===== src/rtl/mem_request_queue.sv =====
// Bounded in-order request queue between the trace parser and the DRAM command
// controller. NOPs are dropped and counted; each entry's life ages every cycle.
package global_defs;
  typedef enum logic [1:0] {
    DATA_READ    = 2'd0,
    DATA_WRITE   = 2'd1,
    OPCODE_FETCH = 2'd2,
    NOP          = 2'd3
  } op_t;

  typedef struct packed {
    logic [31:0] CPU_clock_count;
    op_t         opcode;
    logic [31:0] address;
    logic [6:0]  life;
    logic        op_ready_s;
  } parser_out_struct;
endpackage

module mem_request_queue
  import global_defs::*;
#(
  parameter int QUEUE_DEPTH = 16,
  parameter int AGE_LIMIT   = 100
) (
  input  logic                                clock,
  input  logic                                reset,
  input  parser_out_struct                    in_req,
  output logic                                in_ready,
  output parser_out_struct                    out_req,
  output logic                                out_valid,
  input  logic                                out_ready,
  output logic [$clog2(QUEUE_DEPTH):0]        occupancy,
  output logic                                full,
  output logic                                empty,
  output logic                                head_aged,
  output logic [15:0]                         nop_drops
);
  localparam int PW = $clog2(QUEUE_DEPTH);
  localparam int CW = PW + 1;
  localparam logic [6:0] LIFE_MAX = 7'd127;

  logic [PW-1:0] rd_ptr_reg, wr_ptr_reg;
  logic [CW-1:0] occupancy_reg;
  logic [15:0]   nop_drops_reg;

  logic [31:0] clk_mem  [QUEUE_DEPTH];
  op_t         op_mem   [QUEUE_DEPTH];
  logic [31:0] addr_mem [QUEUE_DEPTH];
  logic [6:0]  life_vec [QUEUE_DEPTH];

  logic push, nop_drop, pop;
  logic unused_in_life;

  assign unused_in_life = ^in_req.life;

  assign full      = (occupancy_reg == CW'(QUEUE_DEPTH));
  assign empty     = (occupancy_reg == '0);
  assign in_ready  = !full;
  assign out_valid = !empty;
  assign occupancy = occupancy_reg;
  assign nop_drops = nop_drops_reg;

  assign push     = in_req.op_ready_s && in_ready && (in_req.opcode != NOP);
  assign nop_drop = in_req.op_ready_s && in_ready && (in_req.opcode == NOP);
  assign pop      = out_valid && out_ready;

  always_ff @(posedge clock or posedge reset) begin
    if (reset) begin
      rd_ptr_reg    <= '0;
      wr_ptr_reg    <= '0;
      occupancy_reg <= '0;
      nop_drops_reg <= '0;
    end else begin
      if (push) wr_ptr_reg <= wr_ptr_reg + 1'b1;
      if (pop)  rd_ptr_reg <= rd_ptr_reg + 1'b1;
      case ({push, pop})
        2'b10:   occupancy_reg <= occupancy_reg + 1'b1;
        2'b01:   occupancy_reg <= occupancy_reg - 1'b1;
        default: occupancy_reg <= occupancy_reg;
      endcase
      if (nop_drop && (nop_drops_reg != 16'hFFFF))
        nop_drops_reg <= nop_drops_reg + 16'd1;
    end
  end

  // Payload fields never need clearing: validity comes from pointers and count.
  always_ff @(posedge clock) begin
    if (push) begin
      clk_mem[wr_ptr_reg]  <= in_req.CPU_clock_count;
      op_mem[wr_ptr_reg]   <= in_req.opcode;
      addr_mem[wr_ptr_reg] <= in_req.address;
    end
  end

  // Per-slot life counters; a slot is live when it lies within occupancy of rd_ptr.
  for (genvar gi = 0; gi < QUEUE_DEPTH; gi++) begin : g_slot
    localparam logic [PW-1:0] IDX = PW'(gi);
    logic [PW-1:0] offset;
    logic          slot_valid;
    logic [6:0]    life_reg;

    assign offset     = IDX - rd_ptr_reg;
    assign slot_valid = ({1'b0, offset} < occupancy_reg);

    always_ff @(posedge clock or posedge reset) begin
      if (reset) begin
        life_reg <= '0;
      end else if (push && (wr_ptr_reg == IDX)) begin
        life_reg <= '0;
      end else if (slot_valid && !(pop && (rd_ptr_reg == IDX)) && (life_reg != LIFE_MAX)) begin
        life_reg <= life_reg + 7'd1;
      end
    end

    assign life_vec[gi] = life_reg;
  end

  always_comb begin
    out_req        = '0;
    out_req.opcode = NOP;
    if (out_valid) begin
      out_req.CPU_clock_count = clk_mem[rd_ptr_reg];
      out_req.opcode          = op_mem[rd_ptr_reg];
      out_req.address         = addr_mem[rd_ptr_reg];
      out_req.life            = life_vec[rd_ptr_reg];
      out_req.op_ready_s      = 1'b1;
    end
  end

  assign head_aged = out_valid && (life_vec[rd_ptr_reg] >= 7'(AGE_LIMIT));

endmodule


===== config.mk =====
export PLATFORM = asap7
export DESIGN_NAME = mem_request_queue
export DESIGN_NICKNAME = d
export VERILOG_FILES = /design/src/rtl/mem_request_queue.sv
export SDC_FILE = /design/constraint.sdc
export NUM_CORES = 1
export LEC_CHECK = 0
export BUFFER_PORTS_ARGS = -buffer_cell BUFx2_ASAP7_75t_R
export CAP_MARGIN = 20
export CORE_UTILIZATION = 45
export CORNER = BC
export CTS_BUF_LIST = BUFx4_ASAP7_75t_R BUFx8_ASAP7_75t_R
export DETAILED_ROUTE_END_ITERATION = 8
export GPL_ROUTABILITY_DRIVEN = 0
export GPL_TIMING_DRIVEN = 0
export SETUP_SLACK_MARGIN = 15.0
export SYNTH_ARGS = -nofsm -noshare
export SYNTH_HDL_FRONTEND = slang
export SYNTH_SLANG_ARGS = --single-unit
export TNS_END_PERCENT = 50

===== constraint.sdc =====
# times in ps, capacitances in fF
create_clock -name clock -period 720 [get_ports clock]
set_input_delay 216 -clock clock [delete_from_list [all_inputs] [get_ports clock]]
set_output_delay 216 -clock clock [all_outputs]
set_load 5 [all_outputs]

# --- Yosys cells after proc, flatten, opt, wreduce, memory -nomap -nowiden ---
# Memory sizes are Yosys's and may differ from the RTL's.
# Index checks and enable logic that the tools add are counted.
totals:
  output_inout_bits: 100
  in_bits: 77
  word_cells: 278
  regBits: 141
  memories: 3
  mem_bits_rw: 1056
classes:
  n_lt_le_gt_ge: 18
  n_mux: 39
  bitwise: 1
  add_sub_neg: 37
  reduce_logical: 108
  eq_ne: 52
memory_table:
  columns: ["memory", "words", "word_bits", "rd", "rd_ports_with_merged_regs", "wr", "line", "source"]
  rows:
  - ["addr_mem", 16, 32, 1, 0, 1, "49", "logic [31:0] addr_mem [QUEUE_DEPTH];"]
  - ["clk_mem", 16, 32, 1, 0, 1, "47", "logic [31:0] clk_mem [QUEUE_DEPTH];"]
  - ["op_mem", 16, 2, 1, 0, 1, "48", "op_t op_mem [QUEUE_DEPTH];"]
op_table:
  columns: ["op", "n"]
  rows:
  - ["7-bit two-way mux", 34]
  - ["7-bit by 1-bit adder with 7-bit output (second input constant)", 16]
  - ["7-bit != test (second input constant)", 16]
  - ["4-bit by 5-bit < comparator with 1-bit output", 16]
  - ["74-bit two-way mux", 1]
  - ["1-bit logical AND", 70]
  - ["4-bit equality test (second input constant)", 16]
  - ["2-bit nonzero test", 17]
  - ["4-bit by 3-bit equality test with 1-bit output (second input constant)", 8]
  - ["4-bit subtractor (first input constant)", 8]
  - ["7-bit binary-select mux with 4-bit select", 1]
  - ["1-bit zero test", 18]
  - ["16-bit by 1-bit adder with 16-bit output (second input constant)", 1]
  - ["4-bit by 2-bit equality test with 1-bit output (second input constant)", 4]
  - ["16-bit != test (second input constant)", 1]
  - ["3-bit by 4-bit subtractor with 4-bit output (first input constant)", 4]
  - ["5-bit one-hot mux with 2 select lines", 1]
  - ["4-bit by 1-bit adder with 4-bit output (second input constant)", 2]
  - ["4-bit by 1-bit equality test with 1-bit output (second input constant)", 2]
  - ["4-bit zero test", 2]
  - ["1-bit by 4-bit subtractor with 4-bit output (first input constant)", 2]
  - ["2-bit by 4-bit subtractor with 4-bit output (first input constant)", 2]
  - ["7-bit greater-or-equal comparator (second input constant)", 1]
  - ["5-bit by 1-bit adder with 5-bit output (second input constant)", 1]
  - ["9 further kinds", 11]

# --- Logic depth before layout (Yosys ltp) ---
# Gate-level depths: netlist of the first run.
depth:
  ltp_word: 9
  depth_mapped: 12
  depth_no_buf: 10

# --- Worst setup path after synthesis of the first run ---
# OpenSTA, ideal clock, no wires.
synth_timing:
  path_kind: "register to output"
  from: "register rd_ptr_reg[1]"
  to: "output head_aged"
  required_ps: 504.0
  stages_incl_launch_ff: 10
  arrival_time_ps: 244.9
  path_buffers: 3
  slack_ps: 259.1
  path_cell_list: "DFFASRHQNx1 BUFx6f BUFx3 BUFx2 AND2x2 AO21x1 OA211x2 NOR2x1 AND4x1 AND3x1"
synth_via:
  elab_chain_cells: 6
synth_lines:
  columns: ["element", "line", "source"]
  rows:
  - ["start, declared", "43", "logic [PW-1:0] rd_ptr_reg, wr_ptr_reg;"]
  - ["start signal, assigned", "76", "if (pop) rd_ptr_reg <= rd_ptr_reg + 1'b1;"]
  - ["4-bit NOT with 5-bit output (not written as such)", "131", "assign head_aged = out_valid && (life_vec[rd_ptr_reg] >= 7'(AGE_LIMIT));"]
  - ["7-bit binary-select mux with 4-bit select", "131", null]
  - ["7-bit two-way mux (not written as such) (2 in series)", "131", null]
  - ["7-bit greater-or-equal comparator", "131", null]
  - ["1-bit logical AND", "131", null]
  - ["end, declared", "36", "output logic head_aged,"]
# Every way passes these cells. The select of a mux whose other input is x is not followed.

==> impl_metrics.toml, run 1 <==
[routing]
remaining_drc_errors = 0
route.vias.total = 65084
drt_first_iter_violations = 1553
antenna_viol_nets_final = 0
routedWlPerCell_um = 3.531
via_per_inst = 8.402
wirelength_um = 27350
router_iterations_before_antenna_repair = 4

[cts]
cts.sinks = 1197
holdBufCountCts = 0
clockRootBuffer = "BUFx8_ASAP7_75t_R"
tritoncts = "built"
ctsLongestPathBuffers = 3
cts.repair.resized = 0
cts_made_buffers = 145
cts_setup_buffers = 0
worstSkewPairLatency_ps = 88
clk_pin_slew_ps = 13
cts_htree_levels = 4

[critical_path]
worst-path-max-fanout = 10
timing.reg2reg.setup_slack_ps = 376
max_incr_delay_on_cp_ps = 53
cp.required_ps = 504
worstSetupPathDepth = 10
worst_setup_path_endpoint = "out_req[9]"
cpLargestDelayFamily = "buffers and inverters"
cell_seen_most_often_among_critical_path_stages = "BUFx2_ASAP7_75t_R"
worstPathCellList = "BUFx6f, BUFx6f, BUFx2, BUFx2, BUFx2, OA211x2, OR3x1, AND3x1, OA21x2, BUFx2"
worstSetupPathType = "flop to primary output"
cp.arrival_ps = 435
critPathLaunchType = "flop"
end_kind = "primary output"
worst_r2r_path_depth = 8
crit_slowest_cell = "DFFASRHQNx1_ASAP7_75t_R"
worst_r2r_endpoint = "addr_mem[15][28]"
worstPathBufferInverterCount = 6
launch_instance_of_the_worst_register_to_register_path = "occupancy[1]"
critical_path.startpoint = "rd_ptr_reg[1]"

[final_layout]
flow.area_growth_from_synthesis_pct = 8.104
finalNetCount = 7311
postLayoutCellArea_um2 = 921.7
fraction_of_final_layout_cells_sized_beyond_drive_strength_1 = 0.2841
antenna-diode-count = 0

[global_route]
grt_pass1_vias = 54873
grt_usage = 0.1532
largest_net_degree_at_the_start_of_global_routing = 54
global_route_wire_length_before_repair_um = 37350
grt_overflow_total = 0

[floorplanning]
row_count = 160
die_height_um = 45.53
design.die.area_um2 = 2073
core_area_um2 = 1878
start_util = 0.4540
die_width_um = 45.53
pin_count = 177

[logic_synthesis]
syn_area_per_cell_um2 = 0.1258
synth.yosys.warnings = 1
yosys_most_used_dff = "DFFHQNx1_ASAP7_75t_R"
synth_seq_area_share = 0.4239
yosys_register_bits = 1197
synth_cells = 6776
synthesis.area_um2 = 852.6
netlist-cell-type-count = 56
fraction_of_registers_with_async_set_reset = 0.1178

[pwr]
vdd_ir_drop_max_mv = 6.700
leakagePower_nw = 568.9
total_power_mw = 16.47
power_density_over_the_cells_nw_per_um2 = 17870

[sta]
layout_min_cycle_time_ps = 651.3
hold_violations = 0
report.final.setup_viol = 0
max_freq_mhz = 1535
fin_setup_tns_ps = 0
period_utilization = 0.9046
tightest_slew_margin_relative_to_the_limit = 0.5086
whs_ps = 42.59
finalClockSkew_ps = 8.040
worst_pin_slew_ps = 157.3
final_max_slew_viol_count = 0
setup_slack_ps = 68.71
grt_setup_unrepaired = "no"

[run_status]
outcome = "completed"

[flow_run]
drv.max_cap_violation_count = 0

[placement]
place.detailed.hpwl_um = 19830
io_buffer_count = 167
dpl_worst_slack_ps = 170.9
placed_cell_area_um2 = 883.3

[min_path]
hold_class = "flop to flop"
[routing by layer]
| metal | track usage | wire length (um) |
|---|---|---|
| M2 | 0.3580 | 10240 |
| M3 | 0.3126 | 13140 |
| M4 | 0.05090 | 3320 |
| M5 | 0.02504 | 608 |
| M6 | 0.001600 | 34 |
| M7 | 0.0002404 | 5 |
[where the power goes]
| part | switching [mW] | internal (mW) |
|---|---|---|
| logic | 4.29 | 4.12 |
| registers | 0.914 | 4.89 |
| clock network | 0.969 | 1.29 |
| total | 6.17 | 10.3 |
[through the flow]
| step | util | std cells |
|---|---|---|
| 6_report | 0.4908 | 7746 |
| 5_1_grt | 0.4908 | 7746 |
| 4_1_cts | 0.4908 | 7746 |
| 3_5_place_dp | 0.4703 | 7486 |
| 3_3_place_gp | 0.4700 | 7484 |
| 2_1_floorplan | - | 6916 |
[cell usage in the layout, fill, tap and decap left out, drive strengths merged, types with 21 or more instances in the layout]
| master | count |
|---|---|
| BUF | 1003 |
| DFFHQN | 1056 |
| AO21 | 1095 |
| OR3 | 324 |
| DFFASRHQN | 141 |
| OAI21 | 33 |
| TIEHI | 141 |
| OA211 | 576 |
| NAND2 | 602 |
| OA21 | 108 |
| XNOR2 | 71 |
| AND3 | 372 |
| NOR2 | 739 |
| OR4 | 46 |
| AND2 | 242 |
| OR2 | 21 |
| INV | 657 |
[how the worst min path moves through the flow]
stage / startpoint / end / slack (ps) / cells after the start
global placement: g_slot[3].life_reg[6] / g_slot[3].life_reg[6] / 42 / 1
detailed placement: g_slot[3].life_reg[6] / g_slot[3].life_reg[6] / 42 / 1
finish: g_slot[3].life_reg[6] / g_slot[3].life_reg[6] / 43 / 1
CTS: g_slot[3].life_reg[6] / g_slot[3].life_reg[6] / 43 / 1
floorplan: g_slot[7].life_reg[6] / g_slot[7].life_reg[6] / 39 / 1
global route: g_slot[3].life_reg[6] / g_slot[3].life_reg[6] / 45 / 1
[worst reg2reg max path, stage delays in order, from the launching register on]
cell and delay [ps]:
DFFASRHQNx1_ASAP7_75t_R 55, AND4x1_ASAP7_75t_R 33, NAND2x2_ASAP7_75t_R 13, AND3x1_ASAP7_75t_R 23, AND3x1_ASAP7_75t_R 21, BUFx3_ASAP7_75t_R 27
NAND2x1_ASAP7_75t_R 75, BUFx2_ASAP7_75t_R 54, AO21x1_ASAP7_75t_R 33
[cell type report]
cell class / count / area, um^2
fill: 10150 / 956.2
multi-input combinational: 4347 / 413.1
sequential: 1197 / 361.4
buffer: 603 / 50.49
clock buffer: 231 / 36.41
inverter: 628 / 27.59
timing repair buffer: 169 / 12.82
tap: 401 / 11.69
tie: 141 / 6.167
clock inverter: 29 / 2.027
[logic make-up after synthesis]
group	after synthesis	share of synthesized area
simple gates	2386	0.2485
compound gates	1876	0.2200
buf+inv	1231	0.09154
flops	1197	0.4239
xor+xnor	81	0.01534
fa+ha+maj	4	0.0007866
other cells	1	0.00005130
[synthesized netlist by cell type (2+ instances only)]
library cell | instances | area (um^2)
OR5x1_ASAP7_75t_R | 6 | 0.6998
XOR2x2_ASAP7_75t_R | 9 | 1.443
AOI211x1_ASAP7_75t_R | 7 | 1.225
AO21x2_ASAP7_75t_R | 10 | 1.021
BUFx2_ASAP7_75t_R | 475 | 34.63
NOR2x1_ASAP7_75t_R | 738 | 64.56
AO31x2_ASAP7_75t_R | 2 | 0.4666
DFFASRHQNx1_ASAP7_75t_R | 141 | 53.45
AOI221x1_ASAP7_75t_R | 3 | 0.6124
BUFx3_ASAP7_75t_R | 77 | 6.736
DFFHQNx1_ASAP7_75t_R | 1056 | 307.9
OR3x1_ASAP7_75t_R | 323 | 28.26
XNOR2x2_ASAP7_75t_R | 66 | 10.59
INVx2_ASAP7_75t_R | 2 | 0.1166
OA22x2_ASAP7_75t_R | 2 | 0.2916
AND3x4_ASAP7_75t_R | 3 | 0.6124
AND2x4_ASAP7_75t_R | 2 | 0.2916
BUFx6f_ASAP7_75t_R | 24 | 3.499
AO21x1_ASAP7_75t_R | 1085 | 94.92
FAx1_ASAP7_75t_R | 2 | 0.4082
OA21x2_ASAP7_75t_R | 108 | 11.02
OAI21x1_ASAP7_75t_R | 33 | 3.849
AND5x1_ASAP7_75t_R | 2 | 0.2333
AND3x2_ASAP7_75t_R | 2 | 0.2041
XNOR2x1_ASAP7_75t_R | 5 | 0.8748
AND4x1_ASAP7_75t_R | 17 | 1.735
AO221x1_ASAP7_75t_R | 6 | 0.8748
AO32x1_ASAP7_75t_R | 2 | 0.2333
AOI21x1_ASAP7_75t_R | 20 | 2.333
OR2x2_ASAP7_75t_R | 21 | 1.837
OR4x1_ASAP7_75t_R | 45 | 4.593
OAI22x1_ASAP7_75t_R | 17 | 2.479
NOR3x1_ASAP7_75t_R | 8 | 1.283
NAND2x1_ASAP7_75t_R | 601 | 52.58
AND2x2_ASAP7_75t_R | 240 | 21.00
AND3x1_ASAP7_75t_R | 367 | 32.11
OA221x2_ASAP7_75t_R | 2 | 0.4666
MAJx2_ASAP7_75t_R | 2 | 0.2624
BUFx4f_ASAP7_75t_R | 10 | 1.166
NAND3x1_ASAP7_75t_R | 4 | 0.6415
OA211x2_ASAP7_75t_R | 576 | 67.18
INVx1_ASAP7_75t_R | 625 | 27.34
BUFx12f_ASAP7_75t_R | 17 | 4.461
Power figures use the tool's default switching activity.
==> run 2, diff against run 1 <==
Settings changed: CORE_MARGIN from default to 0.75.
==> run 2 against run 1 <==
  * Clock-buffer cell count is 7 higher
  * Worst hold slack improved by 0.92 ps
  * Critical endpoint is now out_req[8]
  * Cell count hardly changed
  * Largest power group unchanged
==> impl_metrics.toml, run 2 (synthesis results as in run 1) <==
[run_status]
outcome = "completed"

[cts]
clockRootBuffer = "BUFx8_ASAP7_75t_R"
worstSkewPairLatency_ps = 86
tritoncts = "built"
cts_made_buffers = 146
cts.repair.resized = 0
cts_setup_buffers = 0
clk_pin_slew_ps = 12
cts.sinks = 1197
holdBufCountCts = 0
cts_htree_levels = 4
ctsLongestPathBuffers = 3

[critical_path]
cp.arrival_ps = 436
end_kind = "primary output"
critPathLaunchType = "flop"
timing.reg2reg.setup_slack_ps = 375
cp.required_ps = 504
worst-path-max-fanout = 10
worstSetupPathType = "flop to primary output"

[sta]
fin_setup_tns_ps = 0
finalClockSkew_ps = 7.469
setup_slack_ps = 67.64
grt_setup_unrepaired = "no"
max_freq_mhz = 1533
worst_pin_slew_ps = 158.7
whs_ps = 43.50
hold_violations = 0
report.final.setup_viol = 0
period_utilization = 0.9061
tightest_slew_margin_relative_to_the_limit = 0.5039
final_max_slew_viol_count = 0
layout_min_cycle_time_ps = 652.4

[routing]
via_per_inst = 8.447
routedWlPerCell_um = 3.526
router_iterations_before_antenna_repair = 4
wirelength_um = 27320
drt_first_iter_violations = 1542
route.vias.total = 65447
antenna_viol_nets_final = 0
remaining_drc_errors = 0

[pwr]
vdd_ir_drop_max_mv = 6.155
leakagePower_nw = 570.3
power_density_over_the_cells_nw_per_um2 = 17900

[global_route]
largest_net_degree_at_the_start_of_global_routing = 54
grt_overflow_total = 0
grt_usage = 0.1569
grt_pass1_vias = 55421
global_route_wire_length_before_repair_um = 37370

[final_layout]
antenna-diode-count = 0
fraction_of_final_layout_cells_sized_beyond_drive_strength_1 = 0.2847
flow.area_growth_from_synthesis_pct = 8.273
final_cell_mix = "AO21x1_ASAP7_75t_R (1085), DFFHQNx1_ASAP7_75t_R (1056), NOR2x1_ASAP7_75t_R (738)"
instances_no_fill = 7748
finalNetCount = 7312
mostFrequentLayoutCell = "AO21x1_ASAP7_75t_R"

[floorplanning]
pin_count = 177
core_area_um2 = 1878
design.die.area_um2 = 2028
row_count = 160
start_util = 0.4540
die_width_um = 45.03
die_height_um = 45.03

[flow_run]
drv.max_cap_violation_count = 0

[min_path]
hold_class = "flop to flop"

[placement]
dp.cells = 7486
place.detailed.hpwl_um = 19760
dpl_worst_slack_ps = 169.5
io_buffer_count = 167
-- run 2: cell types whose count changed in the layout (fill, tap and decap cells not counted), sizes merged --
cell / change
INV: -5
BUF: +7
-- run 2: final cells by class --
type / instances / area [um^2]
buffer: 603 / 50.49
clock buffer: 238 / 38.07
clock inverter: 24 / 1.808
fill: 10145 / 954.8
inverter: 628 / 27.59
multi-input combinational: 4347 / 413.1
sequential: 1197 / 361.4
tap: 401 / 11.69
tie: 141 / 6.167
timing repair buffer: 169 / 12.82
-- run 2: layer usage --
layer	up-vias	routed length, um	track usage
M5	18	665	0.02883
M6	0	36	0.001465
M3	4653	13120	0.3189
M4	509	3212	0.04915
M1	23340	-	-
M2	36927	10290	0.3681
M7	-	0	0
-- run 2: critical path, cell delays in order (launching register included) --
cell	delay [ps]
DFFASRHQNx1_ASAP7_75t_R	53
BUFx6f_ASAP7_75t_R	23
BUFx6f_ASAP7_75t_R	19
BUFx2_ASAP7_75t_R	32
BUFx2_ASAP7_75t_R	45
BUFx2_ASAP7_75t_R	37
OA211x2_ASAP7_75t_R	31
OR3x1_ASAP7_75t_R	22
AND3x1_ASAP7_75t_R	15
OA21x2_ASAP7_75t_R	22
BUFx2_ASAP7_75t_R	23
-- run 2: final timing paths --
kind | from | endpoint | depth (start not counted)
min in group asynchronous | reset | g_slot[4].life_reg[3] | 2
hold / removal | g_slot[3].life_reg[6] | g_slot[3].life_reg[6] | 1
setup reg to reg | occupancy[1] | addr_mem[15][29] | 8
max in group asynchronous | reset | g_slot[9].life_reg[2] | 3
setup / recovery | rd_ptr_reg[1] | out_req[8] | 10
hold reg to reg | g_slot[3].life_reg[6] | g_slot[3].life_reg[6] | 1
-- run 2: per-stage QoR --
step / power (mW) / utilization / cell area (um^2)
6_report: 16.53 / 0.4916 / 923.1
5_1_grt: 16.94 / 0.4916 / 923.1
4_1_cts: 16.44 / 0.4916 / 923.1
3_5_place_dp: 14.15 / 0.4703 / 883.3
3_3_place_gp: 14.12 / 0.4700 / 882.6
2_1_floorplan: 12.68 / - / 858.7
-- run 2: where the power goes --
group | switching [mW] | leakage, nW | internal (mW)
sequential | 0.915 | 179 | 4.89
clock | 0.970 | 33.7 | 1.35
combinational | 4.28 | 357 | 4.12
==> run 3, diff against run 2 <==
Settings changed: RECOVER_POWER from default to 100.
==> run 3 against run 2 <==
  * Worst hold slack worse by 0.25 ps
  * Sequential power about the same
  * Power down 0.21%
  * Global-route usage unchanged
  * Critical path depth unchanged
  * Non-clock buffer count unchanged
  * Sequential cell count unchanged
  * First-iteration DRC count down 2.0%
==> impl_metrics.toml, run 3 (synthesis results as in run 1) <==
[run_status]
outcome = "completed"

[routing]
wl_m3_um = 13120
m2Wirelength_um = 10280
drt_first_iter_violations = 1511
router_iterations_before_antenna_repair = 5
wirelength_um = 27320
routedWlPerCell_um = 3.526
remaining_drc_errors = 0
via_per_inst = 8.438
route.vias.total = 65379
routed-wl-m4_um = 3214
antenna_viol_nets_final = 0

[sta]
finalClockSkew_ps = 6.227
hold_violations = 0
tightest_slew_margin_relative_to_the_limit = 0.1913
worst_pin_slew_ps = 258.8
max_freq_mhz = 1487
final_max_slew_viol_count = 0
report.final.setup_viol = 0
period_utilization = 0.9338
layout_min_cycle_time_ps = 672.3
whs_ps = 43.25
fin_setup_tns_ps = 0
grt_setup_unrepaired = "no"

[cts]
cts_htree_levels = 4
cts.repair.resized = 0
ctsLongestPathBuffers = 3
clk_pin_slew_ps = 12
cts_setup_buffers = 0
holdBufCountCts = 0
clockRootBuffer = "BUFx8_ASAP7_75t_R"
worstSkewPairLatency_ps = 85
cts_made_buffers = 146
tritoncts = "built"
cts.sinks = 1197

[final_layout]
instances_no_fill = 7748
flow.area_growth_from_synthesis_pct = 7.762
final_cell_mix = "AO21x1_ASAP7_75t_R (1085), DFFHQNx1_ASAP7_75t_R (1056), NOR2x1_ASAP7_75t_R (738)"
antenna-diode-count = 0
mostFrequentLayoutCell = "AO21x1_ASAP7_75t_R"
fin_util = 0.4893
fraction_of_final_layout_cells_sized_beyond_drive_strength_1 = 0.2832
finalNetCount = 7312
fillCellCount = 10205

[critical_path]
worstPathBufferInverterCount = 6
end_kind = "primary output"
cpLargestDelayFamily = "buffers and inverters"
critPathLaunchType = "flop"
worstPathCellList = "BUFx2, BUFx2, BUFx2, BUFx2, BUFx2, OA211x2, OR3x1, AND3x1, OA21x2, BUFx2"
cell_seen_most_often_among_critical_path_stages = "BUFx2_ASAP7_75t_R"
worstSetupPathType = "flop to primary output"
cp.required_ps = 504
cp.arrival_ps = 456
crit_slowest_cell = "DFFASRHQNx1_ASAP7_75t_R"
worst-path-max-fanout = 10
max_incr_delay_on_cp_ps = 51

[floorplanning]
start_util = 0.4540
pin_count = 177
design.die.area_um2 = 2028
core_area_um2 = 1878
die_height_um = 45.03
die_width_um = 45.03
row_count = 160

[flow_run]
drv.max_cap_violation_count = 0

[placement]
place.detailed.hpwl_um = 19760
dp.cells = 7486
io_buffer_count = 167

[pwr]
leakagePower_nw = 563.3
power_density_over_the_cells_nw_per_um2 = 17950
vdd_ir_drop_max_mv = 6.172
total_power_mw = 16.49

[global_route]
largest_net_degree_at_the_start_of_global_routing = 54
globalRoutem4Util = 0.04915
global_route_wire_length_before_repair_um = 37370
m3_usage = 0.3189
grt.busiest_layer = "M2"
grt_pass1_vias = 55421
grt_overflow_total = 0
m2_use_gr = 0.3681
grt_usage = 0.1569

[min_path]
hold_class = "flop to flop"
run 3: cell count changes in the layout (fill, tap and decap cells not counted), moves of 3 or more:
cell,delta
AND3x1_ASAP7_75t_R,+5
AND3x4_ASAP7_75t_R,-3
BUFx12f_ASAP7_75t_R,-4
BUFx2_ASAP7_75t_R,+91
BUFx3_ASAP7_75t_R,-62
BUFx4f_ASAP7_75t_R,-8
BUFx6f_ASAP7_75t_R,-15
run 3: routing by layer:
metal  vias to the layer above  share of wire
M4                         538           0.12
M3                        4609           0.48
M6                           2         0.0014
M7                           -       0.000037
M1                       23341              -
M2                       36879           0.38
M5                          10          0.024
run 3: worst paths after layout:
check                      slack (ps)  cells past startpoint                  start                     to
min                                43                      1  g_slot[3].life_reg[6]  g_slot[3].life_reg[6]
max in group asynchronous         349                      3                  reset  g_slot[9].life_reg[2]
min reg2reg                        43                      1  g_slot[3].life_reg[6]  g_slot[3].life_reg[6]
max                                48                     10          rd_ptr_reg[1]            out_req[11]
max reg2reg                       336                     11           occupancy[4]        addr_mem[14][3]
min in group asynchronous         193                      2                  reset  g_slot[4].life_reg[3]
run 3: worst register-to-register path, stage by stage, from the launching register on:
cell and delay [ps]:
DFFASRHQNx1_ASAP7_75t_R 39, BUFx2_ASAP7_75t_R 28, INVx5_ASAP7_75t_R 14, NAND2x2_ASAP7_75t_R 18
AND3x1_ASAP7_75t_R 27, BUFx2_ASAP7_75t_R 31, AND3x1_ASAP7_75t_R 55, AND2x2_ASAP7_75t_R 34
BUFx2_ASAP7_75t_R 36, BUFx2_ASAP7_75t_R 50, NOR2x1_ASAP7_75t_R 28, AO21x1_ASAP7_75t_R 18
run 3: per-stage QoR:
step,area (um^2),setup slack (ps)
2_1_floorplan,858.7,240.6
3_3_place_gp,882.6,130.3
3_5_place_dp,883.3,169.5
4_1_cts,923.1,69.35
5_1_grt,918.8,36.19
6_report,918.8,47.66
run 3: where the power goes:
part / switching [mW] / leakage, nW / internal (mW) / total [mW]
Sequential: 0.912 / 179 / 4.89 / 5.80
Clock: 0.969 / 33.7 / 1.35 / 2.32
Combinational: 4.27 / 350 / 4.10 / 8.37
run 3: area by class of cell:
type                       instances  area (um^2)  area share
clock inverter                    24        1.808    0.001968
inverter                         628        27.54     0.02998
tie                              141        6.167    0.006712
buffer                           603        47.39     0.05157
tap                              401        11.69     0.01273
sequential                      1197        361.4      0.3933
clock buffer                     238        38.07     0.04143
multi-input combinational       4347        412.4      0.4489
timing repair buffer             169        12.32     0.01341
